`src/rtl/cache_fill_ctrl.sv`:
```
// rtl/cache_fill_ctrl.sv - cache miss controller: lookup, 4-word line fetch, fill, completion
module cache_fill_ctrl (
  input  logic         clk,
  input  logic         rst,
  input  logic         req,
  input  logic [14:0]  addr,
  input  logic         hit,
  input  logic [31:0]  mem_rdata,
  input  logic         mem_ready,
  output logic [2:0]   tag,
  output logic [9:0]   index,
  output logic [1:0]   word_offset,
  output logic [127:0] MM_data,
  output logic         mem_rd,
  output logic [14:0]  mem_addr,
  output logic         stall,
  output logic         done,
  output logic [15:0]  access_count,
  output logic [15:0]  hit_count
);

  typedef enum logic [2:0] {
    IDLE   = 3'd0,
    LOOKUP = 3'd1,
    FETCH  = 3'd2,
    FILL   = 3'd3,
    DONE   = 3'd4
  } state_t;

  state_t      state;
  state_t      state_nxt;
  logic [14:0] addr_q;
  logic [1:0]  beat;
  logic [6:0]  slot_lsb;

  assign tag         = addr_q[14:12];
  assign index       = addr_q[11:2];
  assign word_offset = addr_q[1:0];
  assign mem_addr    = {addr_q[14:2], beat};

  // Word 0 of the line sits in the most significant slot.
  assign slot_lsb = 7'd96 - {beat, 5'd0};

  always_ff @(posedge clk or negedge rst) begin
    if (!rst) state <= IDLE;
    else      state <= state_nxt;
  end

  always_comb begin
    state_nxt = state;
    mem_rd    = 1'b0;
    stall     = 1'b0;
    done      = 1'b0;
    case (state)
      IDLE:   if (req) state_nxt = LOOKUP;
      LOOKUP: begin
        stall     = 1'b1;
        state_nxt = hit ? DONE : FETCH;
      end
      FETCH: begin
        stall  = 1'b1;
        mem_rd = 1'b1;
        if (mem_ready && beat == 2'd3) state_nxt = FILL;
      end
      FILL: begin
        stall     = 1'b1;
        state_nxt = DONE;
      end
      DONE: begin
        done      = 1'b1;
        state_nxt = IDLE;
      end
      default: state_nxt = IDLE;
    endcase
  end

  always_ff @(posedge clk or negedge rst) begin
    if (!rst) begin
      addr_q       <= '0;
      beat         <= '0;
      MM_data      <= '0;
      access_count <= '0;
      hit_count    <= '0;
    end else begin
      if (state == IDLE && req) addr_q <= addr;
      if (state == LOOKUP) begin
        beat <= 2'd0;
        if (access_count != 16'hFFFF) access_count <= access_count + 16'd1;
        if (hit && hit_count != 16'hFFFF) hit_count <= hit_count + 16'd1;
      end
      if (state == FETCH && mem_ready) begin
        MM_data[slot_lsb +: 32] <= mem_rdata;
        beat                    <= beat + 2'd1;
      end
    end
  end

endmodule
```
`config.mk`:
```
export PLATFORM = asap7
export DESIGN_NAME = cache_fill_ctrl
export DESIGN_NICKNAME = d
export VERILOG_FILES = /design/src/rtl/cache_fill_ctrl.sv
export SDC_FILE = /design/constraint.sdc
export NUM_CORES = 1
export LEC_CHECK = 0
export BUFFER_PORTS_ARGS = -buffer_cell BUFx2_ASAP7_75t_R
export CELL_PAD_IN_SITES_DETAIL_PLACEMENT = 1
export CELL_PAD_IN_SITES_GLOBAL_PLACEMENT = 2
export CORE_ASPECT_RATIO = 1.5
export CORE_UTILIZATION = 35
export CORNER = BC
export CTS_CLUSTER_DIAMETER = 8
export DETAILED_ROUTE_END_ITERATION = 8
export PLACE_DENSITY_LB_ADDON = 0.08
export SLEW_MARGIN = 20
export SYNTH_ARGS = -nofsm -noshare
export SYNTH_HDL_FRONTEND = slang
export SYNTH_SLANG_ARGS = --single-unit
```
`constraint.sdc`:
```
# times in ps, capacitances in fF
create_clock -name clk -period 280 [get_ports clk]
set_clock_uncertainty 15 [all_clocks]
set_input_delay 14 -clock clk [delete_from_list [all_inputs] [get_ports clk]]
set_output_delay 14 -clock clk [all_outputs]
set_load 1 [all_outputs]
```
`asap7_excerpts/config.mk`:
```
# Some lines of asap7/config.mk
# The design's config.mk overrides what is set with ?=.
export DONT_USE_CELLS          = *x1p*_ASAP7* *xp*_ASAP7*
export DONT_USE_CELLS          += SDF* ICG*
export PLACE_DENSITY ?= 0.60
export MIN_ROUTING_LAYER       ?= M2
export MIN_CLK_ROUTING_LAYER   ?= M4
export MAX_ROUTING_LAYER       ?= M7
```
`asap7_excerpts/tech.lef`:
```
# Some lines of asap7/lef/asap7_tech_1x_201209.lef
LAYER M1
  TYPE ROUTING ;
  DIRECTION VERTICAL ;
  PITCH 0.036 ;
  WIDTH 0.018 ;
END M1
LAYER M2
  TYPE ROUTING ;
  DIRECTION HORIZONTAL ;
  WIDTH 0.018 ;
  PITCH 0.045 0.036 ;
END M2
LAYER M3
  TYPE ROUTING ;
  DIRECTION VERTICAL ;
  PITCH 0.036 ;
  WIDTH 0.018 ;
END M3
LAYER M4
  TYPE ROUTING ;
  DIRECTION HORIZONTAL ;
  PITCH 0.048 ;
  WIDTH 0.024 ;
END M4
LAYER M5
  TYPE ROUTING ;
  DIRECTION VERTICAL ;
  PITCH 0.048 ;
  WIDTH 0.024 ;
END M5
LAYER M6
  TYPE ROUTING ;
  DIRECTION HORIZONTAL ;
  PITCH 0.064 ;
  WIDTH 0.032 ;
END M6
LAYER M7
  TYPE ROUTING ;
  DIRECTION VERTICAL ;
  PITCH 0.064 ;
  WIDTH 0.032 ;
  TYPE ROUTING ;
  DIRECTION VERTICAL ;
END M7
# Some lines of asap7/lef/asap7sc7p5t_28_R_1x_220121a.lef
SITE asap7sc7p5t
  CLASS CORE ;
  SIZE 0.054 BY 0.270 ;
END asap7sc7p5t
```
`asap7_excerpts/setRC.tcl`:
```
# Some lines of asap7/setRC.tcl
# kohm/um and fF/um, for estimates until the routed wires are extracted.
set_layer_rc -layer M2 -resistance 4.62311E-02 -capacitance 1.84542E-01
set_layer_rc -layer M3 -resistance 3.63251E-02 -capacitance 1.53955E-01
set_layer_rc -layer M4 -resistance 2.03083E-02 -capacitance 1.89434E-01
set_layer_rc -layer M5 -resistance 1.93005E-02 -capacitance 1.71593E-01
set_layer_rc -layer M6 -resistance 1.18619E-02 -capacitance 1.76146E-01
set_layer_rc -layer M7 -resistance 1.25311E-02 -capacitance 1.47030E-01
set_wire_rc -signal -resistance 3.23151E-02 -capacitance 1.73323E-01
set_wire_rc -clock -resistance 5.13971E-02 -capacitance 1.44549E-01
```
`asap7_excerpts/cells.lib`:
```
/* An excerpt, not the whole library; the values are those that the flow read. Cells: for some kinds
   of gate, the type with the most instances after synthesis of run 1. Some cells of the worst setup
   path after layout of run 1 are included. Some of that path's arcs have their delay table, with
   only the index points near the path's slews and loads. Where several tables fit an arc's edges,
   the slowest sets its delay; tables that set no delay on this path are left out. All files have
   the units and conditions of the first. Other cells, attributes and tables are omitted. */
/* asap7/lib/NLDM/asap7sc7p5t_AO_RVT_FF_nldm_211120.lib.gz */
library (asap7sc7p5t_AO_RVT_FF_nldm_211120) {
  delay_model : table_lookup;
  capacitive_load_unit (1,ff);
  leakage_power_unit : "1pW";
  time_unit : "1ps";
  voltage_unit : "1V";
  nom_temperature : 0;
  nom_voltage : 0.77;
  operating_conditions (PVT_0P77V_0C) {
    process : 1;
    temperature : 0;
    voltage : 0.77;
  }
  cell (AO21x1_ASAP7_75t_R) {
    area : 0.08748;
    leakage_power () {
      value : 82.0151;
    }
    pin (Y) {
      direction : output;
      function : "(A1 * A2) + (B)";
    }
    pin (A1) {
      direction : input;
      capacitance : 0.620008;
      rise_capacitance : 0.620008;
      fall_capacitance : 0.611597;
    }
    pin (A2) {
      direction : input;
      capacitance : 0.634173;
      rise_capacitance : 0.634173;
      fall_capacitance : 0.634001;
    }
    pin (B) {
      direction : input;
      capacitance : 0.634463;
      rise_capacitance : 0.626818;
      fall_capacitance : 0.634463;
    }
  }
}
/* asap7/lib/NLDM/asap7sc7p5t_INVBUF_RVT_FF_nldm_220122.lib.gz */
library (asap7sc7p5t_INVBUF_RVT_FF_nldm_211120) {
  lu_table_template (delay_template_7x7_x1) {
    variable_1 : input_net_transition;
    variable_2 : total_output_net_capacitance;
  }
  cell (BUFx2_ASAP7_75t_R) {
    area : 0.0729;
    pin (Y) {
      direction : output;
      function : "A";
      timing () {
        related_pin : "A";
        timing_sense : positive_unate;
        timing_type : combinational;
        cell_rise (delay_template_7x7_x1) {
          index_1 ("5, 10");
          index_2 ("1.44, 2.88");
          values ( \
            "12.833, 15.1458", \
            "14.375, 16.6819" \
          );
        }
      }
    }
    pin (A) {
      direction : input;
      capacitance : 0.577042;
      rise_capacitance : 0.577042;
      fall_capacitance : 0.576706;
    }
  }
  cell (INVx1_ASAP7_75t_R) {
    area : 0.04374;
    leakage_power () {
      value : 32.6162;
    }
    pin (Y) {
      direction : output;
      function : "!A";
      timing () {
        related_pin : "A";
        timing_sense : negative_unate;
        timing_type : combinational;
        cell_fall (delay_template_7x7_x1) {
          index_1 ("20, 40, 80, 160");
          index_2 ("2.88, 5.76, 11.52");
          values ( \
            "14.3589, 21.2492, 34.4354", \
            "18.6943, 27.2499, 40.9069", \
            "24.021, 35.6269, 53.035", \
            "30.6629, 45.8437, 69.4384" \
          );
        }
      }
    }
    pin (A) {
      direction : input;
      capacitance : 0.683716;
      rise_capacitance : 0.683678;
      fall_capacitance : 0.683716;
    }
  }
}
/* asap7/lib/NLDM/asap7sc7p5t_OA_RVT_FF_nldm_211120.lib.gz */
library (asap7sc7p5t_OA_RVT_FF_nldm_211120) {
  lu_table_template (delay_template_7x7_x1) {
    variable_1 : input_net_transition;
    variable_2 : total_output_net_capacitance;
  }
  cell (OA21x2_ASAP7_75t_R) {
    area : 0.10206;
    pin (Y) {
      direction : output;
      function : "(A1 * B) + (A2 * B)";
      timing () {
        related_pin : "B";
        timing_sense : positive_unate;
        timing_type : combinational;
        when : "(A1 * !A2)";
        cell_rise (delay_template_7x7_x1) {
          index_1 ("10, 20, 40");
          index_2 ("1.44, 2.88");
          values ( \
            "17.1387, 19.688", \
            "18.9316, 21.4773", \
            "21.713, 24.3251" \
          );
        }
      }
    }
    pin (A1) {
      direction : input;
      capacitance : 0.618357;
      rise_capacitance : 0.61012;
      fall_capacitance : 0.618357;
    }
    pin (A2) {
      direction : input;
      capacitance : 0.64849;
      rise_capacitance : 0.64849;
      fall_capacitance : 0.648421;
    }
    pin (B) {
      direction : input;
      capacitance : 0.636321;
      rise_capacitance : 0.636321;
      fall_capacitance : 0.629252;
    }
  }
}
/* asap7/lib/NLDM/asap7sc7p5t_SIMPLE_RVT_FF_nldm_211120.lib.gz */
library (asap7sc7p5t_SIMPLE_RVT_FF_nldm_250407) {
  lu_table_template (delay_template_7x7) {
    variable_1 : input_net_transition;
    variable_2 : total_output_net_capacitance;
  }
  cell (NOR2x1_ASAP7_75t_R) {
    area : 0.08748;
    cell_leakage_power : 45.8729;
    leakage_power () {
      value : 45.8729;
    }
    pin (Y) {
      direction : output;
      function : "(!A * !B)";
    }
    pin (A) {
      direction : input;
      capacitance : 1.08944;
      rise_capacitance : 1.05275;
      fall_capacitance : 1.08944;
    }
    pin (B) {
      direction : input;
      capacitance : 1.10419;
      rise_capacitance : 1.10419;
      fall_capacitance : 1.10223;
    }
  }
  cell (OR4x1_ASAP7_75t_R) {
    area : 0.10206;
    pin (Y) {
      direction : output;
      function : "(A) + (B) + (C) + (D)";
      timing () {
        related_pin : "B";
        timing_sense : positive_unate;
        timing_type : combinational;
        cell_fall (delay_template_7x7) {
          index_1 ("20, 40");
          index_2 ("0.72, 1.44, 2.88");
          values ( \
            "26.8262, 29.6945, 34.3977", \
            "30.6761, 33.656, 38.4304" \
          );
        }
      }
    }
    pin (A) {
      direction : input;
      capacitance : 0.65693;
      rise_capacitance : 0.65693;
      fall_capacitance : 0.65538;
    }
    pin (B) {
      direction : input;
      capacitance : 0.613645;
      rise_capacitance : 0.602144;
      fall_capacitance : 0.613645;
    }
    pin (C) {
      direction : input;
      capacitance : 0.612334;
      rise_capacitance : 0.599666;
      fall_capacitance : 0.612334;
    }
    pin (D) {
      direction : input;
      capacitance : 0.630443;
      rise_capacitance : 0.61667;
      fall_capacitance : 0.630443;
    }
  }
}
/* asap7/lib/NLDM/asap7sc7p5t_SEQ_RVT_FF_nldm_220123.lib */
library (asap7sc7p5t_SEQ_RVT_FF_nldm_220123) {
  cell (DFFASRHQNx1_ASAP7_75t_R) {
    area : 0.37908;
    leakage_power () {
      value : 190.671;
    }
    pin (QN) {
      direction : output;
      function : "IQN";
    }
    pin (CLK) {
      direction : input;
      capacitance : 0.503152;
      rise_capacitance : 0.503152;
      fall_capacitance : 0.502958;
    }
    pin (D) {
      direction : input;
      capacitance : 0.623429;
      rise_capacitance : 0.623429;
      fall_capacitance : 0.620511;
    }
    pin (RESETN) {
      direction : input;
      capacitance : 0.802909;
      rise_capacitance : 0.802909;
      fall_capacitance : 0.800303;
    }
    pin (SETN) {
      direction : input;
      capacitance : 1.16446;
      rise_capacitance : 1.16211;
      fall_capacitance : 1.16446;
    }
    ff (IQN,IQNN) {
      clear : "!SETN";
      clocked_on : "CLK";
      next_state : "!D";
      preset : "!RESETN";
    }
  }
}
```
# Yosys cells after proc, flatten, opt, wreduce, memory -nomap -nowiden
# Index checks and enable logic that the tools add are counted.
dict set report totals {
  in_bits 52
  wordCells 42
  reg_bits 180
}
dict set report classes {
  addsub 5
  reduce_logical 10
  mux 10
  n_eq_ne 9
  n_shift 2
}
# operator count
set op_table {}
lappend op_table {{bitwise mux 128 bit} 1}
lappend op_table {{variable shift 32 x 9 -> 128 bit, first input constant} 1}
lappend op_table {{indexed part select 32 x 9 -> 128 bit} 1}
lappend op_table {{adder 16 x 1 -> 16 bit, second input constant} 2}
lappend op_table {{!= test 16 bit, second input constant} 2}
lappend op_table {{one-hot mux 3 bit (4 select lines)} 1}
lappend op_table {{two-way mux 3 bit} 3}
lappend op_table {{negation 7 -> 9 bit} 1}
lappend op_table {{subtractor 7 bit, first input constant} 1}
lappend op_table {{equality test 3 x 2 -> 1 bit, second input constant} 2}
lappend op_table {{AND reduction 2 bit} 3}
lappend op_table {{logical AND 1 bit} 4}
lappend op_table {{two-way mux 2 bit} 2}
lappend op_table {{!= test 2 bit, second input constant} 2}
lappend op_table {{equality test 3 x 1 -> 1 bit, second input constant} 1}
lappend op_table {{equality test 3 bit, second input constant} 1}
lappend op_table {{logical NOT 3 bit} 1}
lappend op_table {{two-way mux 1 bit} 3}
lappend op_table {{OR reduction 3 bit} 1}
lappend op_table {{adder 2 x 1 -> 2 bit, second input constant} 1}
lappend op_table {{equality test 2 bit, second input constant} 1}
lappend op_table {{nonzero test 2 bit} 1}

# Longest topological paths before layout
# Gate-level depths: netlist of run 1.
dict set report logic_depth {
  ltp_word 4
  mapped_depth 8
  mapped_depth_nobuf 5
}

# Worst setup path after synthesis of run 1
# Ideal clock, no wire load.
dict set report synth_path {
  path_kind {register to register}
  start {register hit_count[0]}
  end {register hit_count[10]}
  required_time_ps 249.9
  t_arrival_ps 202.6
  path_stages_with_launch 8
  setup_ps 15.1
  path_slack_ps 47.3
  cell_sequence {DFFASRHQNx1 BUFx6f OR3x1 OR5x1 OR4x1 BUFx6f OR4x1 AOI21x1}
}
dict set report synth_via {
  elab_chain_len 3
  elab_cells_between_ends 4
}
# element line_no
set synth_rtl {}
lappend synth_rtl {{start: declaration} 19} ;# output logic [15:0] hit_count
lappend synth_rtl {{start signal: assignment} 89} ;# if (hit && hit_count != 16'hFFFF) hit_count <= hit_count + 16'd1;
lappend synth_rtl {{branches (longest 3 deep; another with adder 16 x 1 -> 16 bit)} n/a}
# Parallel ways; which one is timed is not known.
# A chain may end at the register's enable or synchronous reset.

# Worst setup path after layout of run 1
dict set report layout_path {
  start {register state[0]}
  end {register MM_data[13]}
}
dict set report layout_via {
  elab_chain_len 2
}
# element line_no
set layout_rtl {}
lappend layout_rtl {{start: declaration} 30} ;# state_t state;
lappend layout_rtl {{start signal: assignment} 46} ;# else state <= state_nxt;
lappend layout_rtl {{equality test 3 x 2 -> 1 bit} 91} ;# if (state == FETCH && mem_ready) begin
lappend layout_rtl {{logical AND 1 bit} 91}
lappend layout_rtl {{end signal: indexed assignment} 92} ;# MM_data[slot_lsb +: 32] <= mem_rdata;
lappend layout_rtl {{end: declaration} 13} ;# output logic [127:0] MM_data,
# No other way between the ends.

# Use of the excerpt's cells after synthesis of run 1
# lib_cell count total_area_um2
set synth_cell_usage {}
lappend synth_cell_usage {INVx1 187 8.179}
lappend synth_cell_usage {DFFASRHQNx1 180 68.234}
lappend synth_cell_usage {AO21x1 114 9.973}
lappend synth_cell_usage {NOR2x1 70 6.124}
lappend synth_cell_usage {BUFx2 40 2.916}
lappend synth_cell_usage {OA21x2 39 3.980}
lappend synth_cell_usage {OR4x1 17 1.735}
lappend synth_cell_usage {{other types (18)} 166 16.680}
lappend synth_cell_usage {{all cells} 813 117.821}

# Worst setup path after layout of run 1, arc by arc
# Extracted parasitics: loads include the wires, and delays are computed at the effective capacitance, not at the whole load.
dict set report layout_launch {
  path_kind {register to register}
  launch_clk_at_ps 60.8
}
# lib_cell arc edge_in_out input_wire_delay_ps input_transition_ps fanout load_fF cell_delay_ps out_arrival_ps
set layout_arcs {}
lappend layout_arcs {DFFASRHQNx1 {CLK to QN} {rise to rise} 0.0 11.0 9 6.34 59.2 120.0}
lappend layout_arcs {INVx1 {A to Y} {rise to fall} 0.5 48.3 5 3.24 20.9 141.3}
lappend layout_arcs {OR4x1 {B to Y} {fall to fall} 0.1 27.0 3 2.31 33.8 175.3}
lappend layout_arcs {OR3x2 {C to Y} {fall to fall} 0.3 18.9 5 5.12 33.0 208.5}
lappend layout_arcs {BUFx6f {A to Y} {fall to fall} 0.9 21.0 43 44.52 25.6 235.0}
lappend layout_arcs {NAND2x1 {B to Y} {fall to rise} 10.2 56.9 1 0.79 15.8 261.0}
lappend layout_arcs {OA21x2 {B to Y} {rise to rise} 0.0 17.2 1 0.68 17.1 278.1}
lappend layout_arcs {BUFx2 {A to Y} {rise to rise} 0.1 7.9 1 0.76 12.6 290.8}
dict set report layout_path_end {
  t_arrival_ps 290.9
  required_time_ps 309.3
  path_slack_ps 18.5
}

==> results_dict.tcl, run 1 <==
set metrics [dict create \
    place.gp.congestion 0.537 \
    cts_buffer_depth 2 \
    m2_length_um 1170 \
    synth.top_cell.area_share 0.579 \
    worstPathCellList "INVx1 > OR4x1 > OR3x2 > BUFx6f > NAND2x1 > OA21x2 > BUFx2" \
    avgSynthCellArea_um2 0.145 \
    start_util 0.357 \
    grt_pass1_vias 9443 \
    grt_pass1_wl_um 5050 \
    fin_util 0.517 \
    cts_resized 0 \
    tightest_slew_ps 161 \
    required_ps 309 \
    yosysTopAreaCell "DFFASRHQNx1" \
    min_from "mem_rdata[8]" \
    cts.clk_slew.worst_paths_ps 11 \
    die_w_um 17.0 \
    ant_nets 0 \
    vias_per_cell 5.78 \
    cts_setup_buffers 0 \
    p_leak_nw 84.3 \
    yosys-top-cells-count "INVx1, DFFASRHQNx1, AO21x1" \
    setup_viol 0 \
    placed_cells 1368 \
    dp_hpwl_um 2130 \
    portBuffers 244 \
    hold_class "input pin to register" \
    fmax_mhz 3820 \
    synthCells 813 \
    yosysMostFrequentCell "INVx1" \
    crit_arrival_ps 291 \
    diodes 0 \
    drv_slew 0 \
    fillers 2436 \
    criticalPathCategory "register to register" \
    drive_gt1_frac 0.412 \
    vias 9429 \
    grtUsageTotal 0.0971 \
    dieArea_um2 416 \
    htree_levels 4 \
    tns_ps 0 \
    outcome "finished, final reports clean" \
    hold_buffers 233 \
    post-route-period-util 0.934 \
    drt_iter0_markers 173 \
    cts-buffers-inserted 17 \
    worstSkewPairLatency_ps 62 \
    nets 1508 \
    placed_cell_area_um2 146 \
    routed_wl_um 3230 \
    slew_headroom 0.497 \
    row_count 82 \
    max-cap-violations 0 \
    seq_area_frac_synth 0.579 \
    max_stage_delay_ps 59 \
    fin_crit_ps 262 \
    ys_top_cells_by_area "DFFASRHQNx1, AO21x1, INVx1, NOR2x1, OA21x2" \
    worstSetupStartpointType "register" \
    endpoint_kind "register" \
    route.m3.wl_um 1620 \
    r2r-end "MM_data[13]" \
    r2r_cells 7 \
    drt_drc_violations_left 0 \
    whs_path_depth 6 \
    finalInstanceArea_um2 171 \
    syn_area_um2 118 \
    area_growth_pct 44.9 \
    cts_sinks 180 \
    root_buffer "BUFx8" \
    rsz0062_at_grt "false" \
    fin_cells 1632 \
    slowest_stage "DFFASRHQNx1" \
    fin_total_pwr_mw 4.29 \
    ir_drop_mv 9.67 \
    dieHeight_um 24.5 \
    core_um2 330 \
    wl_m4_um 324 \
    ys_async_sr_fraction 1.00 \
    grt_remaining_overflow 0 \
    avgRoutedWirePerCell_um 1.98 \
    synth-seq-cells 180 \
    yosysUniqueCellTypes 25 \
    grt_max_degree 44 \
    path_max_fanout 43 \
    synth_warnings 1 \
    dr.pass1.iters 3 \
    cts_tree "done" \
    io_pins 245 \
    hold_viol_final 0 \
    powerDensity_nw_per_um2 25100 \
    yosys_most_used_dff "DFFASRHQNx1" \
    min_to "MM_data[72]" \
    worstReg2RegStart "state[0]" \
    rrSetupSlack_ps 18 \
]
-- report_power, final --
part / leakage [nW] / switching [mW] / internal [mW]
combinational: 56.3 / 0.722 / 0.908
sequential: 20.8 / 0.237 / 1.31
clock: 7.15 / 0.402 / 0.710
total: 84.3 / 1.36 / 2.93
-- worst max-delay path: cells and delay by family, from the launching register on --
kind / cells / cell delay, ps
AO/OA/AOI/OAI: 1 / 17
buffers and inverters: 3 / 59
flip-flops: 1 / 59
AND/OR/NAND/NOR: 3 / 83
-- logic make-up after synthesis --
| family | share of synthesized area |
|---|---|
| XOR/XNOR | 0.0234 |
| buffers and inverters | 0.103 |
| other | 0.000371 |
| AND/OR/NAND/NOR | 0.166 |
| AO/OA/AOI/OAI | 0.128 |
| flip-flops | 0.579 |
-- layer usage --
metal,up-vias,track usage,part of all wire
M7,-,0,0
M6,0,0,0
M5,0,0.0278,0.036
M4,108,0.0425,0.10
M1,3598,-,-
M3,493,0.204,0.50
M2,5230,0.201,0.36
-- cells in the final DEF, fill, tap and decap left out --
cell type    Yosys  final
BUFx2           40    477
INVx1          187    187
DFFASRHQNx1    180    180
TIEHIx1          1    180
AO21x1         114    114
NOR2x1          70     70
AND3x1          41     41
OA21x2          39     39
NAND2x1         38     38
AND2x2          19     19
OR4x1           17     17
BUFx16f          0     16
XNOR2x2         15     15
OR3x1           14     13
BUFx3            8     11
AOI21x1          8      8
OR5x1            7      7
BUFx6f           2      7
BUFx8            0      6
NOR3x1           3      3
INVx3            0      3
BUFx12           0      3
OR2x2            2      2
XNOR2x1          2      2
AND4x2           0      1
AND5x1           1      1
OR3x2            0      1
OR3x4            1      1
AND4x1           2      1
OA211x2          1      1
OAI21x1          1      1
INVx5            0      1
INVx4            0      1
BUFx4            0      1
-- per-stage QoR --
stage | setup slack [ps] | hold WS (ps)
after floorplan | 47.3 | -17.9
after CTS | 21.4 | 0.101
after global placement | 35.0 | 13.9
final | 18.5 | 3.93
after detailed placement | 31.6 | 14.4
after global routing | 11.5 | 2.24
-- cell type report --
type | instances | area [um2] | share of cell area
clock buffers | 26 | 6.95 | 0.0407
clock inverters | 5 | 0.408 | 0.00239
inverters | 187 | 8.18 | 0.0479
multi-input cells | 395 | 37.5 | 0.220
flip-flops and latches | 180 | 68.2 | 0.400
well taps | 164 | 4.78 | 0.0280
tie cells | 180 | 7.87 | 0.0461
repair buffers | 495 | 36.8 | 0.215
-- worst max path at each step --
stage                            start  cells past startpoint             to  slack (ps)
after floorplan           hit_count[0]                      7  hit_count[10]          47
after detailed placement      state[1]                      5  hit_count[10]          32
after global placement        state[1]                      5  hit_count[10]          35
after CTS                     state[0]                      7    MM_data[13]          21
final                         state[0]                      7    MM_data[13]          18
after global routing          state[0]                      7    MM_data[13]          11
-- state kept, by name, indices dropped and copies added (netlist names) --
register and flops:
MM_data 128, access_count 16, hit_count 16, addr_q 15, state 3, beat 2
(Power assumes the default switching activity.)
==> run 2, diff against run 1 <==
CORE_MARGIN = 1.2   (was default)
==> results_dict.tcl, run 2 (synthesis results as in run 1) <==
set metrics [dict create \
    outcome "finished, final reports clean" \
    grt_pass1_wl_um 5130 \
    grt_remaining_overflow 0 \
    cts-buffers-inserted 17 \
    area_growth_pct 45.0 \
    nets 1513 \
    power.internal_mw 2.90 \
    path_max_fanout 30 \
    io_pins 245 \
    share_comb_of_total_power 0.385 \
    place.gp.congestion 0.536 \
    start_util 0.357 \
    grt_max_degree 45 \
    row_count 82 \
    powerDensity_nw_per_um2 25000 \
    fmax_mhz 3740 \
    dieHeight_um 24.9 \
    hold_class "input pin to register" \
    dp_hpwl_um 2210 \
    largest_reg_flops 128 \
    drv_slew 0 \
    vias 9473 \
    drt_drc_violations_left 0 \
    fin_cells 1636 \
    hold_viol_final 0 \
    ir_drop_mv 8.21 \
    regMostFlops "MM_data" \
    dieArea_um2 432 \
    placed_cell_area_um2 147 \
    switching_power_mw 1.37 \
    cts_tree "done" \
    core_um2 330 \
    vias_per_cell 5.79 \
    cts_sinks 180 \
    diodes 0 \
    cts.clk_slew.worst_paths_ps 12 \
    cts_resized 0 \
    drt_iter0_markers 173 \
    die_w_um 17.4 \
    critPathCapture "MM_data[20]" \
    grt_pass1_vias 9407 \
    grtUsageTotal 0.0939 \
    root_buffer "BUFx8" \
    cts_buffer_depth 2 \
    dr.pass1.iters 4 \
    endpoint_kind "register" \
    cp.depth 7 \
    seqPwrFrac 0.363 \
    worstSetupStartpointType "register" \
    startpoint "state[0]" \
    slowest_stage "DFFASRHQNx1" \
    setup_viol 0 \
    rsz0062_at_grt "false" \
    tightest_slew_ps 149 \
    max_stage_delay_ps 59 \
    criticalPathCategory "register to register" \
    drive_gt1_frac 0.414 \
    p_leak_nw 84.4 \
    final_common_cell "BUFx2" \
    post-route-period-util 0.954 \
    fin_crit_ps 267 \
    pwr-share-clk 0.251 \
    switching_share 0.321 \
    crit_arrival_ps 299 \
    portBuffers 244 \
    layout_common_cells "BUFx2, INVx1, DFFASRHQNx1, TIEHIx1, AO21x1" \
    r2r_cells 7 \
    slew_headroom 0.534 \
    worstReg2RegStart "state[0]" \
    placed_cells 1370 \
    ant_nets 0 \
    cp_num_buf_inv 3 \
    worstSkewPairLatency_ps 61 \
    htree_levels 4 \
    max-cap-violations 0 \
    reg_top3 "MM_data x128, access_count x16, hit_count x16" \
    r2r-end "MM_data[20]" \
    routed_wl_um 3310 \
    finalInstanceArea_um2 171 \
    required_ps 312 \
    avgRoutedWirePerCell_um 2.02 \
    critPathTopFamily "simple AND/OR/NAND/NOR gates" \
    fin_total_pwr_mw 4.27 \
    rrSetupSlack_ps 13 \
    worstPathCellList "INVx1 > OR4x1 > OR3x2 > BUFx6f > NAND2x1 > OA21x2 > BUFx2" \
    tns_ps 0 \
]
run 2: changes by cell type in the layout (fill, tap and decap cells not counted):
cell    before  now
BUFx2      477  481
BUFx6f       7    8
INVx5        1    2
BUFx8        6    3
BUFx3       11   12
run 2: final cells by class:
type | instances | area [um2]
multi-input combinational | 395 | 37.5
clock inverter | 6 | 0.510
tie | 180 | 7.87
inverter | 187 | 8.18
fill | 2455 | 159
clock buffer | 24 | 6.50
sequential | 180 | 68.2
timing repair buffer | 500 | 37.2
tap | 164 | 4.78
run 2: worst min-delay path by stage:
stage,start,to,slack [ps],cells past startpoint
CTS,mem_rdata[18],MM_data[114],0.03,6
detailed placement,rst,access_count[14],13,1
global route,mem_rdata[30],MM_data[94],1,6
finish,mem_ready,beat[1],1,4
floorplan,rst,MM_data[0],-18,0
global placement,rst,access_count[14],12,1
run 2: per-stage QoR:
stage / util / setup slack (ps) / hold slack [ps]
2_1_floorplan: - / 47.3 / -17.9
5_1_grt: 0.518 / 5.12 / 1.07
3_5_place_dp: 0.444 / 32.9 / 12.9
6_report: 0.518 / 12.8 / 1.48
3_3_place_gp: 0.444 / 35.1 / 11.7
4_1_cts: 0.518 / 22.5 / 0.0321
run 2: what timing repair did:
item | 4_1_cts | 5_1_grt
endpoints found under the hold margin | 249 | 0
endpoints found under the setup margin | 0 | 0
setup buffers | 0 | 0
hold buffers | 236 | 0
run 2: power groups by stage:
| stage | Clock (mW) | Combinational, mW | Sequential (mW) |
|---|---|---|---|
| 2_1_floorplan | 0 | 0.926 | 1.53 |
| 3_3_place_gp | 0 | 1.41 | 1.56 |
| 3_5_place_dp | 0 | 1.42 | 1.57 |
| 4_1_cts | 1.09 | 1.65 | 1.55 |
| 5_1_grt | 1.12 | 1.74 | 1.57 |
| 6_report | 1.07 | 1.65 | 1.55 |
run 2: routing by layer:
layer / share of wire / wire length [um] / vias up / GRT usage
M2: 0.38 / 1270 / 5309 / 0.200
M5: 0.027 / 90 / 0 / 0.0231
M1: - / - / 3608 / -
M6: 0 / 0 / 0 / 0
M7: 0 / 0 / - / 0
M4: 0.094 / 312 / 100 / 0.0449
M3: 0.49 / 1640 / 456 / 0.192
run 2: worst reg2reg max path: stages, from the launching register on:
cell	delay (ps)
DFFASRHQNx1	59
INVx1	22
OR4x1	34
OR3x2	38
BUFx6f	25
NAND2x1	30
OA21x2	17
BUFx2	13
